===== config.mk =====
export PLATFORM = ihp-sg13g2
export DESIGN_NAME = switch_scan_controller
export DESIGN_NICKNAME = d
export VERILOG_FILES = /design/src/rtl/switch_scan_controller.sv
export SDC_FILE = /design/constraint.sdc
export NUM_CORES = 1
export LEC_CHECK = 0
export BUFFER_PORTS_ARGS = -buffer_cell sg13g2_buf_2
export CAP_MARGIN = 5
export CORE_MARGIN = 18
export CORE_UTILIZATION = 39
export CTS_CLUSTER_DIAMETER = 50
export CTS_CLUSTER_SIZE = 7
export DETAILED_ROUTE_END_ITERATION = 8
export PLACE_DENSITY = 0.62
export SYNTH_ARGS = -nofsm -noshare
export SYNTH_HDL_FRONTEND = slang
export SYNTH_SLANG_ARGS = --single-unit
export TNS_END_PERCENT = 100

===== constraint.sdc =====
create_clock -name clk -period 1.08 [get_ports clk]
set_input_delay 0.162 -clock clk [delete_from_list [all_inputs] [get_ports clk]]
set_output_delay 0.162 -clock clk [all_outputs]
set_load 0.005 [all_outputs]

===== src/rtl/switch_scan_controller.sv =====
// rtl/switch_scan_controller.sv - serial popcount of a captured switch vector with start/busy/done handshake
// Optional macro SWITCH_SCAN_EARLY_EXIT_EN ends the scan once no set bits remain.
module switch_scan_controller #(
  parameter int N_SW = 15,
  parameter int CW   = 4
) (
  input  logic            clk,
  input  logic            rst,
  input  logic            start,
  input  logic [N_SW-1:0] sw,
  output logic            busy,
  output logic            done,
  output logic [CW-1:0]   count,
  output logic            all_on
);

  localparam int IW = (N_SW > 1) ? $clog2(N_SW) : 1;
  localparam logic [IW-1:0] IDX_LAST = IW'(N_SW - 1);
  localparam logic [CW-1:0] FULL     = CW'(N_SW);

  typedef enum logic [1:0] {
    IDLE = 2'd0,
    SCAN = 2'd1,
    DONE = 2'd2
  } state_t;

  state_t          state;
  logic [N_SW-1:0] shreg;
  logic [CW-1:0]   acc;
  logic [IW-1:0]   idx;

  logic [CW-1:0]   acc_next;
  logic            last;

  assign acc_next = acc + CW'(shreg[0]);

`ifdef SWITCH_SCAN_EARLY_EXIT_EN
  // Nothing left above the bit being consumed means the total is already final.
  assign last = (idx == IDX_LAST) || ((shreg >> 1) == '0);
`else
  assign last = (idx == IDX_LAST);
`endif

  always_ff @(posedge clk) begin
    if (rst) begin
      state  <= IDLE;
      shreg  <= '0;
      acc    <= '0;
      idx    <= '0;
      busy   <= 1'b0;
      done   <= 1'b0;
      count  <= '0;
      all_on <= 1'b0;
    end else begin
      case (state)
        IDLE: begin
          done <= 1'b0;
          if (start) begin
            shreg <= sw;
            acc   <= '0;
            idx   <= '0;
            busy  <= 1'b1;
            state <= SCAN;
          end
        end
        SCAN: begin
          acc   <= acc_next;
          shreg <= shreg >> 1;
          idx   <= idx + IW'(1);
          if (last) begin
            count  <= acc_next;
            all_on <= (acc_next == FULL);
            done   <= 1'b1;
            state  <= DONE;
          end
        end
        DONE: begin
          // Unconditional return; a start seen here is dropped, not queued.
          done  <= 1'b0;
          busy  <= 1'b0;
          state <= IDLE;
        end
        default: begin
          done  <= 1'b0;
          busy  <= 1'b0;
          state <= IDLE;
        end
      endcase
    end
  end

endmodule


==> results.cfg, run 1 <==
[route]
post_route_drc_violation_count = 0
wl_metal4_um = 28
average_detailed_routed_wire_length_per_instance_um = 20.47
top_metal_used = Metal4
first_iter_violations = 38
num_vias = 1371
drt.antenna.violating_nets = 0
drt_pass1_iterations = 4
route.layer.metal2.wl_um = 2938
dr_wl_metal3_um = 2376
routed_wl_um = 5343
via_per_inst = 5.253

[layout]
layout-drive-gt1-share = 0.1533
fillerInstances = 470
final_core_util = 0.4809
num-nets-final = 281
antenna_cells_inserted = 0
syn_to_final_growth_pct = 20.27

[timing]
worst_pin_slew_ns = 0.2266
rsz0062_at_grt = no
worst_clock_skew_ns = 0.002366
final.min_clock_period_ns = 0.9755
max_slew_margin = 0.9096
finalHoldViolations = 0
final-max-slew-violation-count = 0
finalSetupTns_ns = 0
fanout_violations = 0
report.final.setup_viol = 0
post-route-period-util = 0.9033
achievable-frequency_mhz = 1025

[synth]
yosys.area_share.simple = 0.2500
synth_sequential_area_ratio = 0.5107
ys.warnings.count = 1
cell_taking_the_most_area_after_synthesis = sg13g2_dfrbpq_1
synth_comb_area_leader = simple AND/OR/NAND/NOR gates
synth_common_cells = 43 x sg13g2_nor2_1, 32 x sg13g2_dfrbpq_1, 18 x sg13g2_nor3_1
synth_top_flop_cell = sg13g2_dfrbpq_1
synth_area_leaders = sg13g2_dfrbpq_1 51%, sg13g2_nor2_1 10%, sg13g2_mux2_1 7.1%
post_synth_xor_area_fraction = 0.01891
syn_avg_cell_area_um2 = 16.16
complex_gate_fraction_of_the_synthesized_area = 0.09335
synthMuxAreaShare = 0.07092
synthMostInstantiatedCell = sg13g2_nor2_1
synth.ff_latch_count = 32
netlist_instances = 190
synth_area_um2 = 3070
synthDominantCellAreaShare = 0.5107
synth_cell_types = 22

[critical_path]
startpoint_type = register
timing_worst_setup_path_type = reg2reg
series_of_cell_instances_along_the_critical_path = nand2b_1 > buf_4 > buf_1 > or3_1 > a21oi_1
end_kind = register
cpMaxStageDelayCell = sg13g2_dfrbpq_1
worst_ep_required_time_ns = 1.18
crit_path_max_incr_delay_ns = 0.23
critPathMaxFanout = 8
timing.critical_path.arrival_ns = 1.07
worstReg2RegStart = state[0]$_SDFFE_PP0P_
critical_path.startpoint = state[0]$_SDFFE_PP0P_

[global_route]
maximum_number_of_pins_on_one_net_before_global_route_repair = 9
gr-usage-all-layers = 0.05103
grt_pass1_wl_um = 8625
grt.overflow.total = 0
antenna_violations_before_repair = 0
via_count_of_the_first_global_routing_pass = 1473

[placed_design]
port_buffers = 24
finalWeightedCongestion = 0.4527
hpwlAfterDp_um = 4048

[cts]
cts_hold_repair.buffers = 0
clock_sink_count = 32
htree_num_levels = 3
cts.repair.resized = 0
source_to_sink_clock_delay_at_the_later_pin_of_the_worst_skew_pair_ns = 0.22
cts_inserted_buffers = 9
clock_tree.buffer_depth = 2
root_buffer = sg13g2_buf_4
clkSlewWorstSetupHoldPaths_ns = 0.04
post-cts-setup-buffer-count = 0
clock_tree_from_tritoncts = built

[floorplanning]
rows = 23
dieHeight_um = 124.7
tapCellCount = 0
floorplan.die_area_um2 = 15560
floorplan.initialDensity = 0.3998
coreArea_um2 = 7679
die_w_um = 124.7
number_of_placed_i_o_pins = 25

[outcome]
outcome = finished, final reports clean

[power_and_ir_drop]
power.ir.vdd_worst_mv = 7.139
power-per-cell-area_nw_per_um2 = 671.1
p_leak_uw = 0.2620

[hold_path]
holdCritStartpoint = rst
hp-class = in2reg

[flow_run]
timing.max_cap.violations = 0
[flip-flops by register name (all words and copies together) (netlist names)]
name	flops
acc	4
all_on	1
busy	1
count	4
done	1
idx	4
shreg	15
state	2
[power by group]
| group | switching [uW] | total (uW) | internal [uW] |
|---|---|---|---|
| sequential | 24.6 | 1690 | 1670 |
| combinational | 109 | 204 | 94.7 |
| clock | 278 | 583 | 304 |
[path summary, 6_finish.rpt]
kind	endpoint	slack [ns]	cells after the start
max	acc[1]$_SDFFE_PP0P_	0.10	5
max reg2reg	acc[1]$_SDFFE_PP0P_	0.10	5
min reg2reg	busy$_SDFFE_PP0P_	0.29	2
min	all_on$_SDFFE_PP0P_	0.11	2
[cell type report]
type	count	area [um^2]	share of cell area
clock buffers	9	130.6	0.03538
inverters	6	32.66	0.008845
multi-input cells	138	1330	0.3602
flip-flops and latches	32	1568	0.4246
tie cells	32	232.2	0.06290
repair buffers	44	399.2	0.1081
[worst max-delay path: cells and delay by family (launching register included)]
| kind | cells | cell delay (ns) |
|---|---|---|
| flops | 1 | 0.23 |
| simple gates | 2 | 0.29 |
| compound gates | 1 | 0.07 |
| buf+inv | 2 | 0.26 |
[layout by cell type (no fill, tap or decap), drive strengths merged]
master	n
tiehi	32
mux2	12
nor2b	3
nor2	43
nand2b	6
xor2	4
and3	1
nor4	1
nor3	18
nand2	7
and2	3
dfrbpq	32
or3	3
nand3	3
a22oi	3
o21ai	13
nand4	3
buf	53
a21oi	15
inv	6
[per-layer routing]
layer   GRT usage  up-vias
Metal2     0.1259      586
Metal1          -      779
Metal5          0        -
Metal4          0        0
Metal3    0.08341        6
[stage by stage]
stage / hold WS (ns) / total power [uW] / setup WS (ns) / cell area, um^2 / cells
detailed placement: 0.2862 / 1911 / 0.08076 / 3554 / 252
global placement: 0.2783 / 1908 / 0.08217 / 3554 / 252
CTS: 0.1006 / 2499 / 0.06570 / 3685 / 261
floorplan: 0.2721 / 1846 / 0.1800 / 3295 / 221
global route: 0.09723 / 2582 / 0.01165 / 3692 / 261
finish: 0.1072 / 2478 / 0.1045 / 3692 / 261
[kinds of logic after synthesis]
family / after synthesis
simple gates: 91
xor+xnor: 4
flops: 32
mux: 12
other cells: 1
compound gates: 31
buf+inv: 19
Power figures use the tool's default switching activity.
==> inputs of run 2 (changes only) <==
==> constraint.sdc (replaced) <==
create_clock -name clk -period 1.08 [get_ports clk]
set_input_delay 0 -clock clk [delete_from_list [all_inputs] [get_ports clk]]
set_output_delay 0 -clock clk [all_outputs]
set_load 0.005 [all_outputs]
==> run 2 against run 1 <==
Compared with the run above: utilization is 0.47 points higher; power is 0.34% lower; hold slack worse by 0.049 ns; non-clock buffer count is 3 higher; via count is 1.9% higher; worst setup slack better by 0.0098 ns; clock skew is 0.00065 ns higher; maximum frequency is 1.0% higher; largest cell class unchanged; largest power group unchanged.
==> results.cfg, run 2 (synthesis gave the netlist of run 1 again) <==
[outcome]
outcome = finished, final reports clean

[hold_path]
holdCritStartpoint = sw[8]
hp-class = in2reg
hold_path_depth = 4

[critical_path]
critPathMaxFanout = 8
path_buf_inv = 2
critical_path.startpoint = state[1]$_SDFFE_PP0P_
worstReg2RegStart = state[1]$_SDFFE_PP0P_
series_of_cell_instances_along_the_critical_path = nand2b_1 > buf_4 > buf_1 > nor2_1 > o21ai_1 > a21oi_1
startpoint_type = register
end_kind = register
cp_num_cells = 6
critical-path-top-delay-family = buffers and inverters
timing.critical_path.arrival_ns = 1.07
rrSetupSlack_ns = 0.11
worst_ep_required_time_ns = 1.18
worstRegToRegCells = 6
timing_worst_setup_path_type = reg2reg
cpMaxStageDelayCell = sg13g2_dfrbpq_1
crit_path_max_incr_delay_ns = 0.21

[layout]
antenna_cells_inserted = 0
layout-drive-gt1-share = 0.1553
largest_register_ffs = 15
num-nets-final = 284
layout.cells.most_common = sg13g2_nor2_1
mostFrequentLayoutCells = 43 x sg13g2_nor2_1, 32 x sg13g2_tiehi, 31 x sg13g2_dfrbpq_1
syn_to_final_growth_pct = 21.45
fin_cells = 264
largest-register = shreg

[route]
top_metal_used = Metal4
post_route_drc_violation_count = 0
first_iter_violations = 67
average_detailed_routed_wire_length_per_instance_um = 20.35
routed_wl_um = 5373
drt.antenna.violating_nets = 0
wl_metal4_um = 18
route.layer.metal2.wl_um = 2837
dr_wl_metal3_um = 2517
num_vias = 1397
drt_pass1_iterations = 4
via_per_inst = 5.292

[timing]
final-max-slew-violation-count = 0
post-route-period-util = 0.8942
report.final.setup_viol = 0
timing.hold.ws_ns = 0.05806
worst_pin_slew_ns = 0.1954
worst_clock_skew_ns = 0.003020
rsz0062_at_grt = no
final.min_clock_period_ns = 0.9657
fanout_violations = 0
final_worst_slack_ns = 0.1143
achievable-frequency_mhz = 1036
finalHoldViolations = 0
finalSetupTns_ns = 0
max_slew_margin = 0.9221

[cts]
clock_tree_from_tritoncts = built
clkSlewWorstSetupHoldPaths_ns = 0.04
cts_inserted_buffers = 9
htree_num_levels = 3
root_buffer = sg13g2_buf_4
clock_tree.buffer_depth = 2
source_to_sink_clock_delay_at_the_later_pin_of_the_worst_skew_pair_ns = 0.22
clock_sink_count = 32

[floorplanning]
tapCellCount = 0
floorplan.initialDensity = 0.3998
number_of_placed_i_o_pins = 25
dieHeight_um = 124.7
die_w_um = 124.7
rows = 23
coreArea_um2 = 7679
floorplan.die_area_um2 = 15560

[power_and_ir_drop]
p_leak_uw = 0.2581
total_power_uw = 2470
power-per-cell-area_nw_per_um2 = 662.3
power.ir.vdd_worst_mv = 8.341

[global_route]
via_count_of_the_first_global_routing_pass = 1531
grt.overflow.total = 0
maximum_number_of_pins_on_one_net_before_global_route_repair = 9
grt_pass1_wl_um = 8740
antenna_violations_before_repair = 0
gr-usage-all-layers = 0.05207

[placed_design]
hpwlAfterDp_um = 4031
preCtsSetupSlack_ns = 0.07752
finalWeightedCongestion = 0.4526
placed_cells = 251
port_buffers = 24

[flow_run]
timing.max_cap.violations = 0
==> run 2: changes by cell type in the layout (fill, tap and decap cells not counted), sizes merged <==
cell,change
buf,+1
dlygate4sd3,+2
==> run 2: per-stage QoR <==
step / utilization / cell area [um^2]
2_1_floorplan: - / 3295
3_3_place_gp: 0.4612 / 3542
3_5_place_dp: 0.4612 / 3542
4_1_cts: 0.4825 / 3705
5_1_grt: 0.4856 / 3729
6_report: 0.4856 / 3729
==> run 2: routing by layer <==
layer,vias to the layer above,track usage
Metal1,780,-
Metal2,613,0.1211
Metal3,4,0.09070
Metal4,0,0
Metal5,-,0
==> run 2: area by class of cell <==
cell class | instances | area, um^2
tie cells | 32 | 232.2
flip-flops and latches | 32 | 1569
inverters | 6 | 32.66
fillers | 480 | 3950
repair buffers | 47 | 433.6
multi-input cells | 138 | 1330
clock buffers | 9 | 130.6
==> run 2: power breakdown <==
| group | switching (uW) | internal [uW] | total (uW) |
|---|---|---|---|
| Sequential | 24.9 | 1670 | 1690 |
| Clock | 264 | 304 | 568 |
| Combinational | 110 | 98.7 | 208 |
==> run 2: tightest hold or removal path, stage by stage <==
cell	delay, ns
sg13g2_buf_2	0.06
sg13g2_mux2_1	0.10
sg13g2_nor2_1	0.05
sg13g2_nor3_1	0.03
==> run 2: final timing paths <==
check,end
setup / recovery,acc[0]$_SDFFE_PP0P_
hold / removal,shreg[8]$_SDFFE_PP0P_
setup reg to reg,acc[0]$_SDFFE_PP0P_
hold reg to reg,busy$_SDFFE_PP0P_
==> run 2: repair_timing <==
item,CTS,global route
endpoints found under the hold margin,5,0
setup endpoints to repair,0,13
gates resized for setup,0,3
hold buffers,2,0
setup buffers,0,2
==> inputs of run 3 (changes only) <==
--- a/config.mk
+++ b/config.mk
@@ -8,11 +8,12 @@
 export BUFFER_PORTS_ARGS = -buffer_cell sg13g2_buf_2
 export CAP_MARGIN = 5
 export CORE_MARGIN = 18
-export CORE_UTILIZATION = 39
+export CORE_UTILIZATION = 30
 export CTS_CLUSTER_DIAMETER = 50
 export CTS_CLUSTER_SIZE = 7
 export DETAILED_ROUTE_END_ITERATION = 8
-export PLACE_DENSITY = 0.62
+export MAX_ROUTING_LAYER = Metal4
+export PLACE_DENSITY = 0.5
 export SYNTH_ARGS = -nofsm -noshare
 export SYNTH_HDL_FRONTEND = slang
 export SYNTH_SLANG_ARGS = --single-unit
==> run 3 against run 2 <==
Compared with the run above: count of clock-buffer cells in the layout unchanged; critical endpoint is now acc[1]$_SDFFE_PP0P_; highest routed layer unchanged; global-route usage up 0.98 points; power up 0.52%; hold slack better by 0.0022 ns; combinational power about the same; final cell count up 0.38%.
==> results.cfg, run 3 (synthesis gave the netlist of run 1 again) <==
[critical_path]
crit_path_max_incr_delay_ns = 0.21
worst_ep_required_time_ns = 1.18
timing.critical_path.arrival_ns = 1.09
path_buf_inv = 2
critical_path.startpoint = state[0]$_SDFFE_PP0P_
rrSetupSlack_ns = 0.09
critical-path-top-delay-family = buffers and inverters
timing_worst_setup_path_type = reg2reg
startpoint_type = register
end_kind = register
series_of_cell_instances_along_the_critical_path = nand2b_1 > buf_2 > buf_1 > or3_1 > a21oi_1
cp_num_cells = 5
cpMaxStageDelayCell = sg13g2_dfrbpq_1
critPathMaxFanout = 7
endpoint = acc[1]$_SDFFE_PP0P_
worstRegToRegCells = 5
crit-reg2reg-capture = acc[1]$_SDFFE_PP0P_
worstReg2RegStart = state[0]$_SDFFE_PP0P_

[global_route]
maximum_number_of_pins_on_one_net_before_global_route_repair = 9
grt.overflow.total = 0
antenna_violations_before_repair = 0
via_count_of_the_first_global_routing_pass = 1515
grt_pass1_wl_um = 9187
gr-usage-all-layers = 0.06191

[floorplanning]
floorplan.die_area_um2 = 18810
coreArea_um2 = 9907
die_w_um = 137.2
rows = 26
number_of_placed_i_o_pins = 25
floorplan.initialDensity = 0.3099
dieHeight_um = 137.2
tapCellCount = 0

[outcome]
outcome = finished, final reports clean

[layout]
layout-drive-gt1-share = 0.1547
largest_register_ffs = 15
antenna_cells_inserted = 0
syn_to_final_growth_pct = 21.10
mostFrequentLayoutCells = 43 x sg13g2_nor2_1, 32 x sg13g2_dfrbpq_1, 32 x sg13g2_tiehi
largest-register = shreg
num-nets-final = 285
fillerInstances = 666
layout.cells.most_common = sg13g2_nor2_1
fin_cells = 265

[power_and_ir_drop]
power.ir.vdd_worst_mv = 4.839
p_switching_uw = 416.9
seq_power_share = 0.682
power-per-cell-area_nw_per_um2 = 667.7
clockPowerShare = 0.235
internal_power_uw = 2065
combPwrFrac = 0.083
power.share.switching = 0.1680
p_leak_uw = 0.3952

[placed_design]
finalWeightedCongestion = 0.5734
port_buffers = 24
hpwlAfterDp_um = 4248
placed_cells = 255

[route]
post_route_drc_violation_count = 0
via_per_inst = 5.279
average_detailed_routed_wire_length_per_instance_um = 21.11
drt.antenna.violating_nets = 0
first_iter_violations = 58
drt_pass1_iterations = 4
num_vias = 1399
routed_wl_um = 5593

[cts]
clock_sink_count = 32
cts_inserted_buffers = 9
root_buffer = sg13g2_buf_4
htree_num_levels = 3
clock_tree_from_tritoncts = built
clock_tree.buffer_depth = 2
clkSlewWorstSetupHoldPaths_ns = 0.04
source_to_sink_clock_delay_at_the_later_pin_of_the_worst_skew_pair_ns = 0.23
post-cts-setup-buffer-count = 0

[timing]
final-max-slew-violation-count = 0
finalSetupTns_ns = 0
rsz0062_at_grt = no
worst_clock_skew_ns = 0.003480
post-route-period-util = 0.9202
worst_pin_slew_ns = 0.2093
report.final.setup_viol = 0
timing.hold.ws_ns = 0.06028
max_slew_margin = 0.9165
final.min_clock_period_ns = 0.9938
finalHoldViolations = 0
achievable-frequency_mhz = 1006
fanout_violations = 0

[hold_path]
hp-class = in2reg
hold_path_depth = 4

[flow_run]
timing.max_cap.violations = 0
-- run 3: timing repair --
item / in CTS / in global routing
gates resized for setup: 0 / 4
endpoints found under the hold margin: 3 / 0
hold buffers: 1 / 0
endpoints found under the setup margin: 0 / 11
-- run 3: per-layer routing --
metal | wire length [um] | GRT usage | vias to the layer above
Metal2 | 2959 | 0.1037 | 603
Metal3 | 2601 | 0.07697 | 14
Metal1 | - | - | 782
Metal5 | 0 | - | -
Metal4 | 33 | 0 | 0
-- run 3: tightest hold or removal path, delay by kind of cell --
| kind | cells | cell delay [ns] |
|---|---|---|
| mux | 1 | 0.11 |
| simple gates | 2 | 0.09 |
| buf+inv | 1 | 0.06 |
-- run 3: how the worst min path moves through the flow --
stage	from	end	slack [ns]
after floorplan	busy$_SDFFE_PP0P_	busy	0.16
after global placement	rst	idx[0]$_SDFFE_PP0P_	0.18
after detailed placement	rst	acc[0]$_SDFFE_PP0P_	0.18
after CTS	sw[11]	shreg[11]$_SDFFE_PP0P_	0.05
after global routing	sw[8]	shreg[8]$_SDFFE_PP0P_	0.04
final	sw[6]	shreg[6]$_SDFFE_PP0P_	0.06
-- run 3: metrics by stage --
step                      instance area (um^2)  setup WS [ns]  total power, uW    util
after global placement                    3558        0.07099             1912  0.3592
after floorplan                           3295         0.1800             1846       -
after detailed placement                  3558        0.06483             1912  0.3592
after CTS                                 3705        0.05289             2496  0.3740
final                                     3718        0.08624             2482  0.3753
after global routing                      3718       0.001868             2587  0.3753
-- run 3: layout make-up --
type / count / area [um^2] / area share
multi-input combinational: 138 / 1337 / 0.3597
inverter: 6 / 32.66 / 0.008785
timing repair buffer: 48 / 417.3 / 0.1122
tie: 32 / 232.2 / 0.06247
sequential: 32 / 1568 / 0.4217
clock buffer: 9 / 130.6 / 0.03514
-- run 3: power groups by stage --
stage | registers, uW | logic (uW) | clock network (uW)
2_1_floorplan | 1700 | 143 | 0
3_3_place_gp | 1710 | 201 | 0
3_5_place_dp | 1710 | 202 | 0
4_1_cts | 1690 | 205 | 598
5_1_grt | 1700 | 236 | 655
6_report | 1690 | 207 | 584
